**src/rtl/tritone_soc_pkg.sv**
```systemverilog
// Shared SoC constants and enums for the ternary data-memory subsystem.
// Words are 27 trits stored as 2-bit trit codes.
package tritone_soc_pkg;

    localparam int DMEM_DEPTH  = 2048;
    localparam int DMEM_ADDR_W = 12;
    localparam int WORD_W      = 54;

    typedef enum logic [1:0] {
        REQ_CPU = 2'd0,
        REQ_EXT = 2'd1,
        REQ_DMA = 2'd2
    } req_id_e;

    typedef enum logic {
        ARB    = 1'b0,
        LOCKED = 1'b1
    } arb_state_e;

endpackage

```
**src/rtl/tritone_rr_pick.sv**
```systemverilog
// Combinational rotate-priority picker: returns a one-hot grant for the first
// requester found searching upward from i_ptr, wrapping at N.
module tritone_rr_pick #(
    parameter int N     = 3,
    parameter int PTR_W = (N > 1) ? $clog2(N) : 1
) (
    input  logic [N-1:0]     i_req,
    input  logic [PTR_W-1:0] i_ptr,
    output logic [N-1:0]     o_gnt
);

    function automatic logic [PTR_W-1:0] wrap_idx(input int v);
        return PTR_W'(v % N);
    endfunction

    // Walk from the farthest slot back toward i_ptr so the closest hit wins.
    always_comb begin
        o_gnt = '0;
        for (int k = N - 1; k >= 0; k--) begin
            if (i_req[wrap_idx(int'(i_ptr) + k)]) begin
                o_gnt                               = '0;
                o_gnt[wrap_idx(int'(i_ptr) + k)]    = 1'b1;
            end
        end
    end

endmodule

```
**src/rtl/tritone_dmem_arbiter.sv**
```systemverilog
// Single-port data-memory arbiter for CPU, debug and DMA requesters, with
// bounded burst locking and out-of-range address rejection.
//
// state  | meaning
// ARB    | round-robin among requesters, CPU first when fixed priority is set
// LOCKED | r_owner holds the port for at most MAX_BURST consecutive grants
module tritone_dmem_arbiter
    import tritone_soc_pkg::*;
#(
    parameter int NREQ           = 3,
    parameter int DATA_W         = WORD_W,
    parameter int ADDR_W         = DMEM_ADDR_W,
    parameter int DEPTH          = DMEM_DEPTH,
    parameter int MAX_BURST      = 8,
    parameter int CPU_FIXED_PRIO = 1
) (
    input  logic                        i_clk,
    input  logic                        i_rst,
    input  logic [NREQ-1:0]             i_req,
    input  logic [NREQ-1:0]             i_lock,
    input  logic [NREQ-1:0]             i_wr,
    input  logic [NREQ-1:0][ADDR_W-1:0] i_addr,
    input  logic [NREQ-1:0][DATA_W-1:0] i_wdata,
    output logic [NREQ-1:0]             o_gnt,
    output logic [NREQ-1:0]             o_rvalid,
    output logic                        o_rerr,
    output logic [DATA_W-1:0]           o_rdata,
    output logic                        o_mem_en,
    output logic                        o_mem_we,
    output logic [ADDR_W-2:0]           o_mem_addr,
    output logic [DATA_W-1:0]           o_mem_wdata,
    input  logic [DATA_W-1:0]           i_mem_rdata,
    output logic [1:0]                  o_owner,
    output logic                        o_busy
);

    localparam int PTR_W  = (NREQ > 1) ? $clog2(NREQ) : 1;
    localparam int CNT_W  = $clog2(MAX_BURST + 1);
    localparam int CPU_ID = int'(REQ_CPU);

    arb_state_e        r_state;
    arb_state_e        w_state_nxt;
    logic [PTR_W-1:0]  r_rr_ptr;
    logic [PTR_W-1:0]  r_owner;
    logic [CNT_W-1:0]  r_burst_left;
    logic [NREQ-1:0]   r_rvalid;
    logic              r_rerr;
    logic              r_rd_pend;

    logic [NREQ-1:0]   w_owner_oh;
    logic              w_hold;
    logic              w_forced;
    logic              w_others;
    logic [NREQ-1:0]   w_req_arb;
    logic [NREQ-1:0]   w_rr_gnt;
    logic [NREQ-1:0]   w_gnt;
    logic [PTR_W-1:0]  w_gid;
    logic              w_any;
    logic              w_arb_path;
    logic              w_lock_start;
    logic [ADDR_W-1:0] w_addr_sel;
    logic              w_inrange;

    assign w_owner_oh = NREQ'(1) << r_owner;
    assign w_hold     = (r_state == LOCKED) && i_req[r_owner] && i_lock[r_owner];
    assign w_forced   = (r_burst_left == '0);
    assign w_others   = |(i_req & ~w_owner_oh);
    // On forced release the owner only competes when nobody else is asking.
    assign w_req_arb  = (w_hold && w_forced && w_others) ? (i_req & ~w_owner_oh) : i_req;

    tritone_rr_pick #(
        .N     (NREQ),
        .PTR_W (PTR_W)
    ) u_rr_pick (
        .i_req (w_req_arb),
        .i_ptr (r_rr_ptr),
        .o_gnt (w_rr_gnt)
    );

    always_comb begin
        w_arb_path = 1'b1;
        w_gnt      = '0;
        if (w_hold && !w_forced) begin
            w_arb_path = 1'b0;
            w_gnt      = w_owner_oh;
        end else if ((CPU_FIXED_PRIO != 0) && w_req_arb[CPU_ID]) begin
            w_gnt = NREQ'(1);
        end else begin
            w_gnt = w_rr_gnt;
        end
        if (i_rst) begin
            w_gnt = '0;
        end
        w_gid = '0;
        for (int i = 0; i < NREQ; i++) begin
            if (w_gnt[i]) begin
                w_gid = PTR_W'(i);
            end
        end
    end

    assign w_any = |w_gnt;

    always_comb begin
        w_state_nxt  = r_state;
        w_lock_start = 1'b0;
        if (w_arb_path) begin
            w_state_nxt = ARB;
            if (w_any && i_lock[w_gid]) begin
                w_state_nxt  = LOCKED;
                w_lock_start = 1'b1;
            end
        end
    end

    always_ff @(posedge i_clk or posedge i_rst) begin
        if (i_rst) begin
            r_state      <= ARB;
            r_rr_ptr     <= '0;
            r_owner      <= '0;
            r_burst_left <= '0;
            r_rvalid     <= '0;
            r_rerr       <= 1'b0;
            r_rd_pend    <= 1'b0;
        end else begin
            r_state   <= w_state_nxt;
            r_rvalid  <= w_gnt;
            r_rerr    <= w_any && !w_inrange;
            r_rd_pend <= w_any && w_inrange && !i_wr[w_gid];
            if (w_any) begin
                r_rr_ptr <= (int'(w_gid) == NREQ - 1) ? '0 : w_gid + PTR_W'(1);
                if (w_lock_start) begin
                    r_owner      <= w_gid;
                    r_burst_left <= CNT_W'(MAX_BURST - 1);
                end else if (!w_arb_path) begin
                    r_burst_left <= r_burst_left - CNT_W'(1);
                end
            end
        end
    end

    assign w_addr_sel  = i_addr[w_gid];
    assign w_inrange   = (32'(w_addr_sel) < 32'(DEPTH));

    assign o_gnt       = w_gnt;
    assign o_mem_en    = w_any && w_inrange;
    assign o_mem_we    = w_any && w_inrange && i_wr[w_gid];
    assign o_mem_addr  = w_addr_sel[ADDR_W-2:0];
    assign o_mem_wdata = i_wdata[w_gid];

    assign o_rvalid    = r_rvalid;
    assign o_rerr      = r_rerr;
    assign o_rdata     = r_rd_pend ? i_mem_rdata : '0;
    assign o_owner     = (r_state == LOCKED) ? 2'(r_owner) : 2'd0;
    assign o_busy      = (r_state == LOCKED) || (|r_rvalid);

endmodule

```
**config.mk**
```make
export PLATFORM = asap7
export DESIGN_NAME = tritone_dmem_arbiter
export DESIGN_NICKNAME = d
export VERILOG_FILES = /design/src/rtl/tritone_soc_pkg.sv /design/src/rtl/tritone_rr_pick.sv /design/src/rtl/tritone_dmem_arbiter.sv
export SDC_FILE = /design/constraint.sdc
export NUM_CORES = 1
export LEC_CHECK = 0
export BUFFER_PORTS_ARGS = -buffer_cell BUFx3_ASAP7_75t_R
export CAP_MARGIN = 10
export CORE_MARGIN = 3
export CORE_UTILIZATION = 41
export CORNER = TC
export CTS_CLUSTER_DIAMETER = 40
export CTS_CLUSTER_SIZE = 24
export DETAILED_ROUTE_END_ITERATION = 16
export PLACE_DENSITY = 0.89
export SYNTH_ARGS = -nofsm -noshare
export SYNTH_HDL_FRONTEND = slang
export SYNTH_HIERARCHICAL = 1
export SYNTH_MINIMUM_KEEP_SIZE = 0
export SYNTH_SLANG_ARGS = --single-unit
```
**constraint.sdc**
```tcl
# times in ps, capacitances in fF
create_clock -name i_clk -period 860 [get_ports i_clk]
set_clock_uncertainty 15 [all_clocks]
set_input_delay 129 -clock i_clk [delete_from_list [all_inputs] [get_ports i_clk]]
set_output_delay 129 -clock i_clk [all_outputs]
set_load 1 [all_outputs]
```
==> metrics, run 1 <==
Switching Power=92.4 uW; Reg power frac=0.124; Syn. warnings=33; Remaining Overflow, GRT=0; DR DRC count=0; Peak Freq=between 1000 and 1500 MHz; Seq/Total Area, Yosys=0.112; Post-CTS Setup Bufs=0; Root Driver=BUFx4; slowest CP cell=DFFASRHQNx1; Reg area=5.31 um2; RSZ-0062 raised after global routing=false; Internal=145 uW; Hold Crit Start=r_burst_left[3]; buffers plus inverters on the worst setup path=4; CP max stage delay=roughly 90 ps; reg2reg end=r_burst_left[2]; worst reg-to-reg path cell count=15; Finish-stage setup viols=0; static leakage=92.3 nW; DR WL/cell=3.28 um; Crit Path Class=flop to output pin; worst path cell trace=INVx1 > NOR2x1 > AOI21x1 > OR3x1 > OA21x2 > INVx1 > AND3x1 > OA21x2 > NAND2x1 > AO21x1 > OA22x2 > BUFx3 > OA21x2 > AO22x1 > NOR2x1 > BUFx3; startpoint types=flop; fin crit share=0.913; vias in the first global route=between 5000 and 6000; largest net degree at the start of global routing=76; normalized max-slew margin=0.353; pwr/cell area=2890 mW/mm2; FF+latch count, synth=14; nets@finish=1130; Hold Crit Class=flop to flop; floorplan row count=38; n_diodes=0; clock sinks=14; routed vias=6128; CP max FO=75; clk slew on worst S/H paths=around 18 ps; hold slack=51.6 ps; cell mode on critical path=OA21x2; CP top delay family=compound AO/OA/AOI/OAI gates; I/O pin cnt=394; post-cts sizing count=0; Filler Cell Count=around 600; Setup TNS Final=0 ps; R2R Path Start=r_owner[1]; Clock power frac=0.069; Synth cell types=32; data arrival time of the worst path=642 ps; Die ar.=281 um2; Async S/R FF share, synth=1.00; drt via density=between 6 and 7; routed wire length=3090 um; status=finished clean; peak supply drop=1.43 mV; Cells after Synth=493; CORE AREA=110 um2; DRT iter0 DRCs=around 120; DRT antenna net count=0; Worst Tran Pin Value=207 ps; Overall Global Routing Usage=0.124; final hold vios=0; simple-gate portion of the synthesized area=0.436; max-slew violations=0; clock buffers created by TritonCTS=3; mapped cell area=47.5 um2; Max-Cap Viols=0; Clock Latency Late Sink=49 ps; power share of the combinational group=0.808; Synth Flop Type=DFFASRHQNx1; synthesized area per cell=0.0963 um2; port bufs=393; die height=16.8 um; switching part of the total=0.389; share of cells above drive strength 1=0.724; Inst Count DP=938; R2R Setup Slk=237 ps; Die X=16.8 um; CTS tree=built; Multi-input gate area=37.5 um2; Initial Util=0.433; DP HPWL=2800 um; WP data required=716 ps; Hold Path Stages=1; fin crit period=786 ps; XOR/XNOR share of the synthesized area=0; Max clock buf depth=2; post-synthesis adder-cell area fraction=0; H-Tree Depth=1; Final Non-Filler Cells=942; Crit. End Element=output pin; placed inst area=about 82 um2; Hold-fix buffers, CTS=0; Pre-antenna DRT Iters=4; Hold EP=r_burst_left[3]; gpl congestion=0.586; compound-gate portion of the synthesized area=0.354; Design Area, Final=82.3 um2; Layout area overhead=73.3%; first-pass GRT wire length=4140 um; largest family of logic cells by synthesized area=simple AND/OR/NAND/NOR gates
-- metal layers --
| layer | vias up | GRT usage | routed length [um] |
|---|---|---|---|
| M1 | 2367 | - | - |
| M2 | 2951 | 0.164 | 702 |
| M3 | 608 | 0.219 | 1200 |
| M4 | 200 | 0.162 | 805 |
| M5 | 2 | 0.0815 | 377 |
| M6 | 0 | 0 | 0 |
| M7 | - | 0 | 0 |
-- stage by stage --
stage / utilization / worst slack, ps / total power [mW]
2_1_floorplan: - / 229 / 0.142
3_3_place_gp: 0.746 / 119 / 0.220
6_report: 0.750 / 74.5 / 0.238
3_5_place_dp: 0.746 / 112 / 0.222
4_1_cts: 0.750 / 99.8 / 0.239
5_1_grt: 0.750 / 59.6 / 0.247
-- area by class of cell --
cell class / count / share of cell area
Inverter: 26 / 0.0149
Timing Repair Buffer: 398 / 0.425
Tie cell: 14 / 0.00744
Multi-Input combinational cell: 410 / 0.456
Tap cell: 76 / 0.0269
Clock buffer: 4 / 0.00585
Sequential cell: 14 / 0.0645
-- logic make-up (layout without fill, tap and decap cells) --
family                 count (synthesis)  count (layout)
other                                  1              14
buffers and inverters                 68             428
and+or+nand+nor                      234             234
AOI/OAI and AO/OA                    176             176
DFF                                   14              14
-- state kept, by name, summed over array words and instances (netlist names) --
| signal | flops |
|---|---|
| r_rr_ptr | 2 |
| r_rd_pend | 1 |
| o_rerr | 1 |
| r_state | 1 |
| r_burst_left | 4 |
| r_owner | 2 |
| o_rvalid | 3 |
-- layout by cell type (no fill, tap or decap) --
cell type    synthesis  routed
OA21x2              10      10
AO221x1              2       2
NOR2x2               1       1
OA22x2               4       4
AO32x1               1       1
AO22x1               1       1
OAI21x1              2       2
BUFx8                0       1
OAI22x1              1       1
OA31x2               2       2
DFFASRHQNx1         14      14
NAND2x1             12      12
AND2x2             192     192
AOI211x1             1       1
OR2x2                4       4
AOI21x1              3       3
INVx1               21      21
OR3x1                9       9
OA211x2              6       6
AO21x1             142     142
AND4x2               1       1
AOI221x1             1       1
AND4x1               4       4
BUFx4                0       3
BUFx6f               4       2
INVx3                1       1
BUFx3                3     396
NAND3x1              1       1
OR4x1                1       1
TIEHIx1              1      14
NOR2x1               4       4
INVx2                4       4
AND3x1               5       5
-- synth_stat cells, types with 3 or more instances --
| cell type | count | share of area |
|---|---|---|
| OA211x2 | 6 | 0.015 |
| AND4x1 | 4 | 0.0086 |
| OA22x2 | 4 | 0.012 |
| BUFx6f | 4 | 0.012 |
| NAND2x1 | 12 | 0.022 |
| OR2x2 | 4 | 0.0074 |
| AND2x2 | 192 | 0.35 |
| INVx2 | 4 | 0.0049 |
| NOR2x1 | 4 | 0.0074 |
| DFFASRHQNx1 | 14 | 0.11 |
| AO21x1 | 142 | 0.26 |
| INVx1 | 21 | 0.019 |
| OR3x1 | 9 | 0.017 |
| AND3x1 | 5 | 0.0092 |
| AOI21x1 | 3 | 0.0074 |
| BUFx3 | 3 | 0.0055 |
| BUFx2 | 35 | 0.054 |
| OA21x2 | 10 | 0.021 |
-- power by group through the flow --
stage | clock, mW | combinational [mW] | sequential (mW)
floorplan | 0 | 0.116 | 0.0265
global placement | 0 | 0.191 | 0.0296
detailed placement | 0 | 0.193 | 0.0298
CTS | 0.0164 | 0.193 | 0.0293
global route | 0.0171 | 0.201 | 0.0299
finish | 0.0163 | 0.192 | 0.0294
-- worst max-delay path by stage --
stage,from,endpoint,slack [ps],depth (start not counted)
3_3_place_gp,i_req[0],o_mem_we,119,17
6_report,r_owner[1],o_mem_we,74,16
2_1_floorplan,i_req[0],o_mem_wdata[23],229,16
5_1_grt,r_owner[1],o_mem_we,60,16
3_5_place_dp,i_req[0],o_mem_we,112,17
4_1_cts,r_owner[1],o_mem_we,100,16
No activity file was read; power rests on OpenSTA's default activity.
==> inputs of run 2 (changes only) <==
--- a/config.mk
+++ b/config.mk
@@ -7,6 +7,7 @@
 export LEC_CHECK = 0
 export BUFFER_PORTS_ARGS = -buffer_cell BUFx3_ASAP7_75t_R
 export CAP_MARGIN = 10
+export CORE_ASPECT_RATIO = 0.6
 export CORE_MARGIN = 3
 export CORE_UTILIZATION = 41
 export CORNER = TC
@@ -14,6 +15,7 @@
 export CTS_CLUSTER_SIZE = 24
 export DETAILED_ROUTE_END_ITERATION = 16
 export PLACE_DENSITY = 0.89
+export RECOVER_POWER = 25
 export SYNTH_ARGS = -nofsm -noshare
 export SYNTH_HDL_FRONTEND = slang
 export SYNTH_HIERARCHICAL = 1
==> run 2 against run 1 <==
Net effect: non-clock buffer count is 1 higher; sequential share of layout area grew 0.060 points; critical endpoint unchanged; critical path depth fell by 2; wire length shrank 0.91%; largest cell class unchanged; hold slack worse by 2.3 ps; critical path type unchanged; sequential power about the same; core utilization rose by 0.31 points; clock power is 3% higher; register-to-register slack lost 15 ps; worst setup slack gained 1.3 ps; flip-flop and latch count unchanged.
==> metrics, run 2 (synthesis results as in run 1) <==
status=finished clean; max FFs per register=4 (unchanged); Layout area overhead=71.7%; Peak Freq=1280 MHz (+0.17%); Die ar.=285 um2 (+1.5%); Crit. End Element=output pin; hold slack=49.3 ps (-2.27 ps); fin crit period=784 ps (-1.35 ps); I/O pin cnt=394 (unchanged); Remaining Overflow, GRT=0 (unchanged); Reg area=5.31 um2 (unchanged); Max clock buf depth=2 (unchanged); routed vias=6135 (+0.11%); fin util=0.753 (+0.00310); n_diodes=0 (unchanged); first-pass GRT wire length=4110 um (-0.70%); Worst Tran Pin Value=205 ps (-2.24 ps); share of cells above drive strength 1=0.724 (about the same); Post-CTS Setup Bufs=0 (unchanged); final hold vios=0 (unchanged); Multi-input gate area=37.5 um2 (unchanged); RSZ-0062 raised after global routing=false; CORE AREA=108 um2 (-1.3%); vias in the first global route=5965 (+2.6%); Largest Register=r_burst_left; clock sinks=14 (unchanged); die height=14.3 um (-14%); gpl congestion=0.599 (+2.3%); wl on M2=707 um (+0.71%); commonest non-fill, non-tap cell in the layout=BUFx3; DRT iter0 DRCs=175 (+42%); port bufs=393 (unchanged); DP HPWL=2780 um (-0.71%); static leakage=91.2 nW (-1.2%); peak supply drop=0.878 mV (-38%); drt via density=6.63 (+2.0%); max-slew violations=0 (unchanged); routed wire length=3060 um (-0.91%); most frequent cells in the layout=BUFx3, AND2x2, AO21x1; DP Worst Slack=110 ps (-2.44 ps); Hold Crit Class=flop to flop; H-Tree Depth=1 (unchanged); DR WL/cell=3.31 um (+0.91%); WP data required=716 ps (about the same); CP max FO=69 (-8.0%); largest net degree at the start of global routing=70 (-7.9%); Crit Path Class=flop to output pin; DR DRC count=0 (unchanged); Overall Global Routing Usage=0.121 (-0.00284); Max-Cap Viols=0 (unchanged); CTS tree=built; data arrival time of the worst path=640 ps (about the same); clock buffers created by TritonCTS=3 (unchanged); final setup margin=75.8 ps (+1.35 ps); Setup TNS Final=0 ps (unchanged); Hold-fix buffers, CTS=0 (unchanged); Finish-stage setup viols=0 (unchanged); nets@finish=1131 (+0.088%); clk slew on worst S/H paths=19 ps (about the same); Initial Util=0.439 (+0.00583); DRT antenna net count=0 (unchanged); Die X=19.9 um (+19%); floorplan row count=29 (-24%); pwr/cell area=2890 mW/mm2 (about the same); WL M4=817 um (+1.5%); Root Driver=BUFx4; Clock Latency Late Sink=50 ps (about the same); overall power=236 uW (-0.84%); Filler Cell Count=635 (+3.8%); startpoint types=flop; post-cts sizing count=0 (unchanged); Pre-antenna DRT Iters=4 (unchanged); WL M3=1060 um (-12%); normalized max-slew margin=0.360 (+0.00699); fin crit share=0.912 (-0.00156)
run 2: changes by cell type in the layout (fill, tap and decap cells not counted), sizes merged:
cell,change
BUF,+1
run 2: worst paths after layout:
path	end	slack (ps)	start	depth (start not counted)
worst min-delay path	r_burst_left[3]	49	r_burst_left[3]	1
min in group asynchronous	r_rr_ptr[0]	104	i_rst	2
max in group asynchronous	r_owner[1]	693	i_rst	2
worst max register to register	r_burst_left[2]	221	r_owner[1]	13
worst max-delay path	o_mem_we	76	r_owner[1]	14
worst min register to register	r_burst_left[3]	49	r_burst_left[3]	1
run 2: area by class of cell:
type | count | area share
Clock buffer | 4 | 0.00590
Tap cell | 58 | 0.0207
Sequential cell | 14 | 0.0651
Inverter | 26 | 0.0150
Timing Repair Buffer | 399 | 0.426
Multi-Input combinational cell | 410 | 0.460
Tie cell | 14 | 0.00751
run 2: per-layer routing:
layer / share of wire / track usage / up-vias
M1: - / - / 2369
M2: 0.23 / 0.164 / 2921
M3: 0.35 / 0.189 / 628
M4: 0.27 / 0.159 / 215
M5: 0.15 / 0.107 / 2
M6: 0.0013 / 0 / 0
M7: 0 / 0 / -
run 2: per-stage QoR:
step | cells | cell area [um2]
global route | 925 | 81.5
detailed placement | 921 | 81.4
floorplan | 506 | 48.1
CTS | 925 | 81.9
global placement | 921 | 81.4
finish | 925 | 81.5
run 2: worst max-delay path: stages (launching register included):
cell	delay, ps
DFFASRHQNx1	90
INVx1	38
NOR2x1	26
AOI21x1	36
OA31x2	59
AO21x1	25
AOI221x1	22
NAND2x1	18
AO21x1	24
OA21x2	26
BUFx3	66
OA21x2	48
AO22x1	34
NOR2x1	17
BUFx3	20
run 2: power breakdown:
| part | switching [mW] | leakage (nW) | internal, mW |
|---|---|---|---|
| logic | 0.0785 | 88.2 | 0.111 |
| registers | 0.00669 | 2.35 | 0.0226 |
| clock network | 0.00664 | 0.597 | 0.0102 |
| total | 0.0918 | 91.2 | 0.144 |
